`config.mk`:
```
export PLATFORM = ihp-sg13g2
export DESIGN_NAME = hnf_txreq_arb_flat
export DESIGN_NICKNAME = d
export VERILOG_FILES = /design/src/rtl/hnf_txreq_arb_if.sv /design/src/rtl/hnf_txreq_arb.sv /design/src/flat_wrapper.sv
export SDC_FILE = /design/constraint.sdc
export NUM_CORES = 1
export LEC_CHECK = 0
export ABC_AREA = 1
export BUFFER_PORTS_ARGS = -buffer_cell sg13g2_buf_2
export CAP_MARGIN = 10
export CORE_MARGIN = 22
export CORE_UTILIZATION = 40
export DETAILED_ROUTE_END_ITERATION = 8
export PLACE_DENSITY_LB_ADDON = 0.1
export SYNTH_ARGS = -nofsm -noshare
export SYNTH_HDL_FRONTEND = slang
export SYNTH_SLANG_ARGS = --single-unit
```
`constraint.sdc`:
```
create_clock -name clock -period 1.9 [get_ports clock]
set_clock_uncertainty 0.1 [all_clocks]
set_input_delay 0.095 -clock clock [delete_from_list [all_inputs] [get_ports clock]]
set_output_delay 0.095 -clock clock [all_outputs]
set_load 0.02 [all_outputs]
```
`src/rtl/hnf_txreq_arb_if.sv`:
```
`default_nettype none
// ============================================================================
// hnf_txreq_arb_if : requester-side handshake and CHI TXREQ link signals
// Revision: 1.0
// ============================================================================
interface hnf_txreq_arb_if #(
  parameter int NUM_REQ = 3,
  parameter int FLIT_W  = 32
);
  logic [NUM_REQ-1:0]             req_valid;
  logic [NUM_REQ-1:0][FLIT_W-1:0] req_flit;
  logic [NUM_REQ-1:0]             req_ready;
  logic [FLIT_W-1:0]              TXREQFLIT;
  logic                           TXREQFLITV;
  logic                           TXREQFLITPEND;
  logic                           TXREQLCRDV;

  modport master (
    input  req_valid, req_flit, TXREQLCRDV,
    output req_ready, TXREQFLIT, TXREQFLITV, TXREQFLITPEND
  );

  modport slave (
    output req_valid, req_flit, TXREQLCRDV,
    input  req_ready, TXREQFLIT, TXREQFLITV, TXREQFLITPEND
  );
endinterface
`default_nettype wire

```
`src/rtl/hnf_txreq_arb.sv`:
```
`default_nettype none
// ============================================================================
// hnf_txreq_arb : round-robin TXREQ scheduler with L-credit tracking/return
// Revision: 1.0
// ============================================================================
module hnf_txreq_arb #(
  parameter int NUM_REQ = 3,
  parameter int MAX_CRD = 15,
  parameter int FLIT_W  = 32,
  localparam int CNT_W  = $clog2(MAX_CRD + 1)
) (
  input  wire logic             clock,
  input  wire logic             reset,
  hnf_txreq_arb_if.master       txreq,
  input  wire logic             lnk_deact_req,
  output logic                  lnk_deact_done,
  output logic [CNT_W-1:0]      crd_cnt,
  output logic                  crd_overflow
);

  localparam int PTR_W = (NUM_REQ > 1) ? $clog2(NUM_REQ) : 1;

  typedef enum logic [1:0] {
    ST_RUN   = 2'd0,
    ST_DRAIN = 2'd1,
    ST_STOP  = 2'd2
  } state_t;

  state_t               state_q, state_d;
  logic [PTR_W-1:0]     rr_ptr_q, rr_ptr_d;
  logic [CNT_W-1:0]     crd_cnt_q, crd_cnt_d;
  logic                 crd_ovf_q, crd_ovf_d;
  logic [FLIT_W-1:0]    flit_q, flit_d;
  logic                 flitv_q, flitv_d;

  logic [NUM_REQ-1:0]   grant;
  logic [2*NUM_REQ-1:0] rot_valid;
  logic                 crd_avail;
  logic                 found;
  logic                 send;
  int                   off;
  int                   sel;

  always_comb begin
    state_d   = state_q;
    rr_ptr_d  = rr_ptr_q;
    crd_cnt_d = crd_cnt_q;
    crd_ovf_d = crd_ovf_q;
    flit_d    = flit_q;
    flitv_d   = 1'b0;
    grant     = '0;
    found     = 1'b0;
    send      = 1'b0;
    off       = 0;
    sel       = 0;

    // A credit arriving this cycle may be spent this cycle (bypass)
    crd_avail = (crd_cnt_q != '0) | txreq.TXREQLCRDV;

    // Doubled valid vector rotated so bit 0 is the requester at rr_ptr
    rot_valid = {txreq.req_valid, txreq.req_valid} >> rr_ptr_q;

    if (state_q == ST_RUN && !lnk_deact_req && crd_avail) begin
      for (int i = 0; i < NUM_REQ; i++) begin
        if (!found && rot_valid[i]) begin
          found = 1'b1;
          off   = i;
        end
      end
    end

    if (found) begin
      sel = int'(rr_ptr_q) + off;
      if (sel >= NUM_REQ) sel = sel - NUM_REQ;
      grant    = NUM_REQ'(1) << sel;
      rr_ptr_d = PTR_W'((sel + 1 >= NUM_REQ) ? 0 : sel + 1);
      for (int i = 0; i < NUM_REQ; i++) begin
        if (grant[i]) flit_d = txreq.req_flit[i];
      end
      flitv_d = 1'b1;
      send    = 1'b1;
    end else if (state_q == ST_DRAIN && crd_avail) begin
      // ReqLCrdReturn: every field zero
      flit_d  = '0;
      flitv_d = 1'b1;
      send    = 1'b1;
    end

    if (txreq.TXREQLCRDV && !send) begin
      if (crd_cnt_q == CNT_W'(MAX_CRD)) crd_ovf_d = 1'b1;
      else                              crd_cnt_d = crd_cnt_q + CNT_W'(1);
    end else if (!txreq.TXREQLCRDV && send) begin
      crd_cnt_d = crd_cnt_q - CNT_W'(1);
    end

    case (state_q)
      ST_RUN: begin
        if (lnk_deact_req) state_d = ST_DRAIN;
      end
      ST_DRAIN: begin
        if (crd_cnt_q == '0 && !txreq.TXREQLCRDV) state_d = ST_STOP;
      end
      ST_STOP: begin
        if (!lnk_deact_req)         state_d = ST_RUN;
        else if (crd_cnt_q != '0)   state_d = ST_DRAIN;
      end
      default: state_d = ST_RUN;
    endcase
  end

  always_ff @(posedge clock or negedge reset) begin
    if (!reset) begin
      state_q   <= ST_RUN;
      rr_ptr_q  <= '0;
      crd_cnt_q <= '0;
      crd_ovf_q <= 1'b0;
      flit_q    <= '0;
      flitv_q   <= 1'b0;
    end else begin
      state_q   <= state_d;
      rr_ptr_q  <= rr_ptr_d;
      crd_cnt_q <= crd_cnt_d;
      crd_ovf_q <= crd_ovf_d;
      flit_q    <= flit_d;
      flitv_q   <= flitv_d;
    end
  end

  assign txreq.req_ready     = grant;
  assign txreq.TXREQFLIT     = flit_q;
  assign txreq.TXREQFLITV    = flitv_q;
  assign txreq.TXREQFLITPEND = (state_q != ST_STOP);
  assign lnk_deact_done      = (state_q == ST_STOP) && (crd_cnt_q == '0);
  assign crd_cnt             = crd_cnt_q;
  assign crd_overflow        = crd_ovf_q;

endmodule
`default_nettype wire

```
`src/flat_wrapper.sv`:
```
// flat-port wrapper written by rule: the top's interface ports become plain ports
module hnf_txreq_arb_flat 
#(
  parameter int NUM_REQ = 3,
  parameter int MAX_CRD = 15,
  parameter int FLIT_W  = 32,
  localparam int CNT_W  = $clog2(MAX_CRD + 1)
)
  (clock, reset, lnk_deact_req, lnk_deact_done, crd_cnt, crd_overflow, txreq_req_valid, txreq_req_flit, txreq_TXREQLCRDV, txreq_req_ready, txreq_TXREQFLIT, txreq_TXREQFLITV, txreq_TXREQFLITPEND);
  hnf_txreq_arb_if #(.NUM_REQ(NUM_REQ), .FLIT_W(FLIT_W)) txreq_i ();
  input  wire logic clock;
  input  wire logic reset;
  input  wire logic lnk_deact_req;
  output logic lnk_deact_done;
  output logic [CNT_W-1:0] crd_cnt;
  output logic crd_overflow;
  input wire logic [$bits(txreq_i.req_valid)-1:0] txreq_req_valid;
  input wire logic [$bits(txreq_i.req_flit)-1:0] txreq_req_flit;
  input wire logic [$bits(txreq_i.TXREQLCRDV)-1:0] txreq_TXREQLCRDV;
  output wire logic [$bits(txreq_i.req_ready)-1:0] txreq_req_ready;
  output wire logic [$bits(txreq_i.TXREQFLIT)-1:0] txreq_TXREQFLIT;
  output wire logic [$bits(txreq_i.TXREQFLITV)-1:0] txreq_TXREQFLITV;
  output wire logic [$bits(txreq_i.TXREQFLITPEND)-1:0] txreq_TXREQFLITPEND;
  assign txreq_i.req_valid = txreq_req_valid;
  assign txreq_i.req_flit = txreq_req_flit;
  assign txreq_i.TXREQLCRDV = txreq_TXREQLCRDV;
  assign txreq_req_ready = txreq_i.req_ready;
  assign txreq_TXREQFLIT = txreq_i.TXREQFLIT;
  assign txreq_TXREQFLITV = txreq_i.TXREQFLITV;
  assign txreq_TXREQFLITPEND = txreq_i.TXREQFLITPEND;
  hnf_txreq_arb #(.NUM_REQ(NUM_REQ), .MAX_CRD(MAX_CRD), .FLIT_W(FLIT_W)) u_core (.clock(clock), .reset(reset), .txreq(txreq_i), .lnk_deact_req(lnk_deact_req), .lnk_deact_done(lnk_deact_done), .crd_cnt(crd_cnt), .crd_overflow(crd_overflow));
endmodule
```
==> metrics.cfg, run 1 <==
[outcome]
status=finished, final reports clean

[critical_path]
critPathArrivalTime_ns=1.59
critPathRequiredTime_ns=1.70
cp_max_fo=5
critPathLaunchType=register
critical_path_class=reg -> out
cp-end-kind=primary output

[logic_synthesis]
netlist_area_sq_um=5097
synth.area.top_cells=dfrbpq_1 40%, nand2_1 28%, nor2b_1 12%
syn_nets=528
synth-seq-area-share=0.4037
ys_ff_latch=42
synth_cells=425
ys_types=21
synth_top_area_share=0.4037
yosysTopAreaCell=dfrbpq_1
yosysWarnings=1
avgSynthCellArea_sq_um=11.99

[timing]
rsz0062_at_grt=true
max_freq_ghz=0.5601
drv_fanout=0
post-route-min-period_ns=1.785
slew_viol_final=0
max_slew_margin=0.9061
finalSetupViolations=0
hold_viol=0
max_slew.worst_pin.slew_ns=0.2355
worst_hold_slack_ns=0.01166
fin_crit_sh=0.9397

[cells_and_area]
area_delta_synth_final_pct=38.27
nets=721
drive_above_1_share=0.3039
fin_area_sq_um=7047
mostFrequentLayoutCells=190 x nand2_1, 150 x buf_2, 64 x nor2b_1
num_antenna_cells=0
final_common_cell=nand2_1

[global_routing]
grt_pass1_wl_mm=20.55
grt_pass1_vias=3174
gr-total-overflow=0
antenna_found_initial=0
grt_use_total=0.07571
grt_max_degree=9

[die]
rows=29
die_h_um=156.9
dieArea_sq_um=24610
start_util=0.4122
fp.dieW_um=156.9
num_io_pins=146
core-area_sq_um=12370
nWellTaps=0

[routing]
vias_per_cell=4.989
drc_errors=0
wl_per_cell_um=22.68
ant_nets=0
num_vias=3103
drt_iter0_drc=155
firstDrtPassIters=4
wl_mm=14.10

[pwr]
p_per_area_nw_per_um2=581.1
leakage_nw=361.0
vdd.ir_drop.worst_v=0.008593

[cts]
cts_tree=done
cts_max_level=3
clockBufferDepth=2
clock-sinks=42
clk_latency_ns=0.22
cts_buffers=9
cts-root-buf=buf_4
clkTransAtPathRegs_ns=0.05

[placement]
io_buffers=145
routabilityCongestion=0.5642
place_area_sq_um=6610
place_hpwl_mm=11.82

[run]
maxCapViolations=0

[worst_hold_path]
min_path_type=in -> reg

[per-stage QoR]
step | utilization | std cells | setup slack [ns] | total power [mW] | TNS (ns)
after floorplan | - | 425 | 0.3909 | 2.866 | 0
after global placement | 0.5346 | 586 | 0.1159 | 3.582 | 0
after detailed placement | 0.5346 | 586 | 0.07593 | 3.605 | 0
after CTS | 0.5511 | 603 | 0.01400 | 4.019 | 0
after global routing | 0.5699 | 622 | -0.05160 | 4.392 | -0.1919
final | 0.5699 | 622 | 0.1147 | 4.095 | 0
[kinds of logic after synthesis]
kind of cell / synth area share
xor+xnor: 0.002848
simple gates: 0.5187
flops: 0.4037
compound gates: 0.01673
buf+inv: 0.05803
[worst max-delay path: stages, from the launching register on]
cell and delay, ns:
dfrbpq_2 0.21, inv_2 0.06, nor2_2 0.05, nor2_1 0.05, nand2_1 0.10, a21oi_2 0.10
nand3_1 0.18, buf_1 0.12, nand2_1 0.04, nand2_1 0.06, nand2_2 0.06, nand2_2 0.10
buf_8 0.11, inv_1 0.03, buf_2 0.09
[cell type report]
cell class / instances / area, sq um
clock inverter: 6 / 32.66
multi-input combinational: 341 / 2789
fill: 792 / 5318
sequential: 42 / 2063
timing repair buffer: 203 / 1912
clock buffer: 9 / 130.6
inverter: 21 / 119.8
[cells in the mapped netlist]
cell      number
nor2_2         2
o21ai_1        5
xor2_1         1
and3_1         1
nor2_1        12
nor2b_1       65
a21oi_1        3
nand2b_1       4
buf_4          1
dfrbpq_1      42
buf_2         10
nand4_1        2
and2_1         2
nand3_1       40
nor3_1         5
buf_1         10
nand2_2        3
a21o_1         1
nand2_1      195
inv_2          2
inv_1         19
[timing repair]
action / CTS / global route
gates cloned: 0 / 0
setup buffers: 0 / 17
endpoints found under the hold margin: 2 / 3
endpoints found under the setup margin: 2 / 35
pin swaps: 0 / 7
resized for setup: 3 / 17
hold buffers: 2 / 3
[metal layers]
metal | part of all wire | global-route usage | up-vias | wire, um
Metal1 | - | - | 1729 | -
Metal2 | 0.52 | 0.1844 | 1322 | 7401
Metal5 | 0 | 0 | - | 0
Metal3 | 0.46 | 0.1254 | 52 | 6432
Metal4 | 0.019 | 0 | 0 | 269
[report_power, final]
group	switching, mW	total, mW	internal, mW
registers	0.106	1.69	1.58
clock network	0.213	0.397	0.184
logic	1.14	2.01	0.873
total	1.46	4.09	2.64
[registers in the layout, summed over array words and instances, names as in the netlist]
signal	flops
u_core.txreq.TXREQFLIT	32
u_core.rr_ptr_q	2
u_core.crd_cnt	4
u_core.txreq.TXREQFLITV	1
u_core.crd_overflow	1
u_core.state_q	2
[path summary, 6_finish.rpt]
kind / cells past startpoint / endpoint / from / slack, ns
hold reg to reg: 1 / u_core.crd_overflow / u_core.crd_overflow / 0.18
hold / removal: 4 / u_core.txreq.TXREQFLIT[30] / txreq_req_flit[94] / 0.01
setup / recovery: 14 / txreq_req_ready[2] / u_core.rr_ptr_q[0] / 0.11
max in group asynchronous: 4 / u_core.txreq.TXREQFLIT[26] / reset / 0.78
min in group asynchronous: 2 / u_core.txreq.TXREQFLIT[2] / reset / 0.37
setup reg to reg: 16 / u_core.txreq.TXREQFLIT[29] / u_core.rr_ptr_q[0] / 0.14
No activity file was read; power rests on OpenSTA's default activity.
==> inputs of run 2 (changes only) <==
Settings changed: HOLD_SLACK_MARGIN set to 0.03.
==> metrics.cfg, run 2 (same netlist as run 1, synthesis figures left out) <==
[timing]
hold_viol=0  ; unchanged
slew_viol_final=0  ; unchanged
finalWorstSetupSlack_ns=0.1309  ; was 0.1147 ns
max_slew_margin=0.9069  ; was 0.9061
worst_hold_slack_ns=0.04024  ; was 0.01166 ns
post-route-min-period_ns=1.769  ; was 1.785 ns
drv_fanout=0  ; unchanged
fin_crit_sh=0.9311  ; was 0.9397
max_slew.worst_pin.slew_ns=0.2333  ; was 0.2355 ns
finalSetupViolations=0  ; unchanged
max_freq_ghz=0.5653  ; was 0.5601 GHz

[critical_path]
slowest_delay_ns=0.22  ; was 0.21 ns
crit_family=simple AND/OR/NAND/NOR gates  ; unchanged
worst-path-stages=14  ; unchanged
critPathLaunchType=register  ; unchanged
critPathRequiredTime_ns=1.70  ; about the same
reg2regPathDepth=16  ; unchanged
crit_path_top_delay_cell=dfrbpq_2  ; unchanged
crit_path_cell_trace=nor2_1 -> inv_1 -> nand2_1 -> nand2_1 -> a21oi_2 -> nand3_1 -> buf_1 -> nand2_1 -> nand2_1 -> nand2_2 -> nand2_2 -> buf_8 -> inv_1 -> buf_2  ; was inv_2 -> nor2_2 -> nor2_1 -> nand2_1 -> a21oi_2 -> nand3_1 -> buf_1 -> nand2_1 -> nand2_1 -> nand2_2 -> nand2_2 -> buf_8 -> inv_1 -> buf_2
cpMostUsedCell=nand2_1  ; unchanged
cp_num_buf_inv=5  ; unchanged
regToRegStartpoint=u_core.rr_ptr_q[0]  ; unchanged
cp-end-kind=primary output  ; unchanged
critical_path_class=reg -> out  ; unchanged
critPathArrivalTime_ns=1.57  ; was 1.59 ns
cp_max_fo=5  ; unchanged
critPathLaunch=u_core.rr_ptr_q[0]  ; unchanged

[global_routing]
grt_pass1_wl_mm=23.98  ; was 20.55 mm
antenna_found_initial=0  ; unchanged
grt_max_degree=9  ; unchanged
grt_pass1_vias=3531  ; was 3,174
grt_use_total=0.08810  ; was 0.07571
gr-total-overflow=0  ; unchanged

[worst_hold_path]
min_path_type=in -> reg  ; unchanged
timing.hold.worst_path_depth=5  ; was 4
min-delay-start=txreq_req_flit[19]  ; was txreq_req_flit[94]

[cts]
cts_max_level=3  ; unchanged
cts-root-buf=buf_4  ; unchanged
clkTransAtPathRegs_ns=0.05  ; about the same
cts_tree=done  ; unchanged
clock-sinks=42  ; unchanged
clk_latency_ns=0.22  ; about the same
clockBufferDepth=2  ; unchanged
cts_buffers=9  ; unchanged

[routing]
wl_mm=16.51  ; was 14.10 mm
firstDrtPassIters=4  ; unchanged
ant_nets=0  ; unchanged
num_vias=3614  ; was 3,103
drc_errors=0  ; unchanged
wl_per_cell_um=23.25  ; was 22.68 um
vias_per_cell=5.090  ; was 4.989
drt_iter0_drc=221  ; was 155

[cells_and_area]
mostFrequentLayoutCells=188 x nand2_1, 147 x buf_2, 92 x dlygate4sd3_1  ; was 190 x nand2_1, 150 x buf_2, 64 x nor2b_1
drive_above_1_share=0.2690  ; was 0.3039
final_common_cell=nand2_1  ; unchanged
area_delta_synth_final_pct=66.79  ; was 38.27%
num_antenna_cells=0  ; unchanged
nets=809  ; was 721
fin_area_sq_um=8500  ; was 7047 sq um
fin_cells=710  ; was 622
largest_reg_flops=32  ; unchanged

[placement]
place_hpwl_mm=11.82  ; unchanged
dp.cells=586  ; unchanged
io_buffers=145  ; unchanged
pre_cts_ws_ns=0.07593  ; unchanged
place_area_sq_um=6610  ; unchanged
routabilityCongestion=0.5642  ; unchanged

[die]
start_util=0.4122  ; unchanged
nWellTaps=0  ; unchanged
rows=29  ; unchanged
fp.dieW_um=156.9  ; unchanged
dieArea_sq_um=24610  ; unchanged
die_h_um=156.9  ; unchanged
num_io_pins=146  ; unchanged
core-area_sq_um=12370  ; unchanged

[pwr]
p_per_area_nw_per_um2=501.2  ; was 581.1 nW/um^2
leakage_nw=308.9  ; was 361.0 nW
vdd.ir_drop.worst_v=0.007281  ; was 0.008593 V
power.total_mw=4.260  ; was 4.095 mW

[run]
maxCapViolations=0  ; unchanged

[outcome]
status=finished, final reports clean  ; unchanged

==> run 2: metrics by stage <==
stage	setup TNS (ns)	util
finish	0	0.6875
CTS	0	0.6674
floorplan	0	-
detailed placement	0	0.5346
global route	-0.3047	0.6875
global placement	0	0.5346
==> run 2: tightest hold or removal path, stage by stage <==
cell	delay (ns)
buf_2	0.06
nand3_1	0.04
nand2_1	0.05
nand2_1	0.04
nand2_1	0.04
==> run 2: final timing paths <==
path / slack [ns] / to
worst max-delay path: 0.13 / txreq_req_ready[2]
worst min-delay path: 0.04 / u_core.txreq.TXREQFLIT[19]
worst max register to register: 0.14 / u_core.txreq.TXREQFLIT[29]
worst min register to register: 0.18 / u_core.crd_overflow
max in group asynchronous: 0.76 / u_core.txreq.TXREQFLIT[26]
min in group asynchronous: 0.38 / u_core.txreq.TXREQFLIT[2]
==> run 2: repair_timing <==
action,4_1_cts,5_1_grt
hold buffers,90,2
hold endpoints to repair,40,2
pin swaps,0,7
endpoints found under the setup margin,2,35
resized for setup,3,22
setup buffers,0,18
==> run 2: where the power goes <==
| part | switching [mW] | total (mW) | internal (mW) |
|---|---|---|---|
| clock | 0.214 | 0.398 | 0.184 |
| sequential | 0.112 | 1.69 | 1.58 |
| combinational | 1.19 | 2.17 | 0.984 |
==> run 2: cell type report <==
cell class	instances	area [sq um]
repair buffers	291	3351
clock buffers	9	130.6
multi-input cells	341	2796
fillers	661	3865
flip-flops and latches	42	2063
inverters	21	127.0
clock inverters	6	32.66
==> run 2: metal layers <==
metal   vias to the layer above  track usage  wire (um)
Metal5                        -            0          0
Metal4                        0     0.002093        829
Metal2                     1572       0.2324       8830
Metal3                      134       0.1309       6850
Metal1                     1908            -          -
==> inputs of run 3 (changes only) <==
Settings changed: BUFFER_PORTS_ARGS -buffer_cell sg13g2_buf_2 to -buffer_cell sg13g2_buf_4.
==> metrics.cfg, run 3 (same netlist as run 1, synthesis figures left out) <==
[timing]
rsz0062_at_grt=true
max_freq_ghz=0.5588  ; was 0.5653 GHz
hold_viol=0  ; unchanged
fin_crit_sh=0.9419  ; was 0.9311
finalWorstSetupSlack_ns=0.1104  ; was 0.1309 ns
max_slew.worst_pin.slew_ns=0.2295  ; was 0.2333 ns
drv_fanout=0  ; unchanged
slew_viol_final=0  ; unchanged
max_slew_margin=0.9085  ; was 0.9069
finalSetupViolations=0  ; unchanged
worst_hold_slack_ns=0.03208  ; was 0.04024 ns
post-route-min-period_ns=1.790  ; was 1.769 ns
tns_ns=0  ; unchanged

[critical_path]
critPathArrivalTime_ns=1.59  ; was 1.57 ns
cpMostUsedCell=nand2_1  ; unchanged
slowest_delay_ns=0.22  ; about the same
crit_path_cell_trace=inv_2 -> nor2_2 -> nor2_1 -> nand2_1 -> nand2_1 -> nor2_2 -> nand3_1 -> nand2_1 -> nand2_1 -> nand2_1 -> nand2_2 -> nor2b_2 -> buf_4 -> nand2b_1 -> inv_1 -> buf_4  ; was nor2_1 -> inv_1 -> nand2_1 -> nand2_1 -> a21oi_2 -> nand3_1 -> buf_1 -> nand2_1 -> nand2_1 -> nand2_2 -> nand2_2 -> buf_8 -> inv_1 -> buf_2
critical_path_class=reg -> out  ; unchanged
crit_path_top_delay_cell=dfrbpq_2  ; unchanged
critPathLaunchType=register  ; unchanged
cp-end-kind=primary output  ; unchanged
cp_max_fo=6  ; was 5
critPathRequiredTime_ns=1.70  ; about the same
r2r_slack_ns=0.17  ; was 0.14 ns

[pwr]
intPower_mw=2.746  ; was 2.748 mW
power_switching_mw=1.524  ; was 1.512 mW
power.total_mw=4.270  ; was 4.260 mW
power_frac_comb=0.508  ; was 0.509
pwr-share-clk=0.095  ; was 0.093
leakage_nw=296.8  ; was 308.9 nW
p_per_area_nw_per_um2=471.4  ; was 501.2 nW/um^2
seqPwrFrac=0.397  ; about the same
vdd.ir_drop.worst_v=0.008124  ; was 0.007281 V
sw_frac_of_total=0.3570  ; was 0.3548

[die]
rows=29  ; unchanged
die_h_um=156.9  ; unchanged
num_io_pins=146  ; unchanged
dieArea_sq_um=24610  ; unchanged
nWellTaps=0  ; unchanged
start_util=0.4122  ; unchanged
fp.dieW_um=156.9  ; unchanged
core-area_sq_um=12370  ; unchanged

[cells_and_area]
largest_reg_flops=32  ; unchanged
nets=796  ; was 809
drive_above_1_share=0.2697  ; was 0.2690
area_delta_synth_final_pct=77.71  ; was 66.79%
num_antenna_cells=0  ; unchanged
mostFrequentLayoutCells=190 x nand2_1, 157 x buf_4, 86 x dlygate4sd3_1  ; was 188 x nand2_1, 147 x buf_2, 92 x dlygate4sd3_1
final_core_util=0.7325  ; was 0.6875
final_common_cell=nand2_1  ; unchanged
fin_area_sq_um=9057  ; was 8500 sq um
fin_cells=697  ; was 710

[routing]
drc_errors=0  ; unchanged
ant_nets=0  ; unchanged
drt_iter0_drc=220  ; was 221
firstDrtPassIters=4  ; unchanged
vias_per_cell=5.162  ; was 5.090
wl_mm=17.23  ; was 16.51 mm
wl_per_cell_um=24.71  ; was 23.25 um
num_vias=3598  ; was 3,614

[cts]
clock-sinks=42  ; unchanged
clk_latency_ns=0.23  ; was 0.22 ns
cts_buffers=9  ; unchanged
cts-root-buf=buf_4  ; unchanged
clkTransAtPathRegs_ns=0.04  ; was 0.05 ns
cts_max_level=3  ; unchanged
cts_tree=done  ; unchanged
clockBufferDepth=2  ; unchanged

[global_routing]
gr-total-overflow=0  ; unchanged
antenna_found_initial=0  ; unchanged
grt_pass1_wl_mm=26.19  ; was 23.98 mm
grt_use_total=0.09634  ; was 0.08810
grt_pass1_vias=3726  ; was 3,531
grt_max_degree=9  ; unchanged

[placement]
pre_cts_ws_ns=0.1168  ; was 0.07593 ns
dp.cells=588  ; was 586
routabilityCongestion=0.5659  ; was 0.5642
place_area_sq_um=7343  ; was 6610 sq um
io_buffers=145  ; unchanged
place_hpwl_mm=12.33  ; was 11.82 mm

[worst_hold_path]
min_path_type=in -> reg  ; unchanged

[run]
maxCapViolations=0  ; unchanged

[outcome]
status=finished, final reports clean  ; unchanged

## run 3: repair_timing
item | in CTS | in global routing
endpoints found under the hold margin | 35 | 0
setup buffers | 0 | 9
hold buffers | 86 | 0
endpoints found under the setup margin | 2 | 33
pin swaps | 0 | 4
gates resized for setup | 6 | 17
## run 3: power by group through the flow
stage	clock (mW)	sequential, mW	combinational, mW
floorplan	0	1.79	1.07
global placement	0	1.70	1.92
detailed placement	0	1.70	1.95
CTS	0.412	1.69	2.09
global route	0.439	1.72	2.41
finish	0.405	1.70	2.17
## run 3: worst max-delay path, delay by kind of cell (launching register included)
family | cells | cell delay, ns
flip-flops | 1 | 0.22
AND/OR/NAND/NOR | 12 | 0.83
buffers and inverters | 4 | 0.32
## run 3: per-layer routing
metal,GRT usage,wire (um),vias up
Metal1,-,-,1881
Metal2,0.2618,9570,1606
Metal4,0.004186,731,0
Metal5,0,0,-
Metal3,0.1358,6923,111
## run 3: final timing paths
kind,cells after the start,to,start
min reg2reg,1,u_core.crd_overflow,u_core.crd_overflow
max,16,txreq_req_ready[0],u_core.rr_ptr_q[0]
min,4,u_core.txreq.TXREQFLIT[12],txreq_req_flit[76]
min in group asynchronous,2,u_core.txreq.TXREQFLIT[5],reset
max in group asynchronous,4,u_core.crd_overflow,reset
max reg2reg,17,u_core.txreq.TXREQFLIT[14],u_core.rr_ptr_q[0]
## run 3: area by class of cell
| type | count | area (sq um) |
|---|---|---|
| Timing Repair Buffer | 278 | 3914 |
| Fill cell | 584 | 3308 |
| Multi-Input combinational cell | 341 | 2798 |
| Sequential cell | 42 | 2063 |
| Clock buffer | 9 | 130.6 |
| Inverter | 21 | 119.8 |
| Clock inverter | 6 | 32.66 |
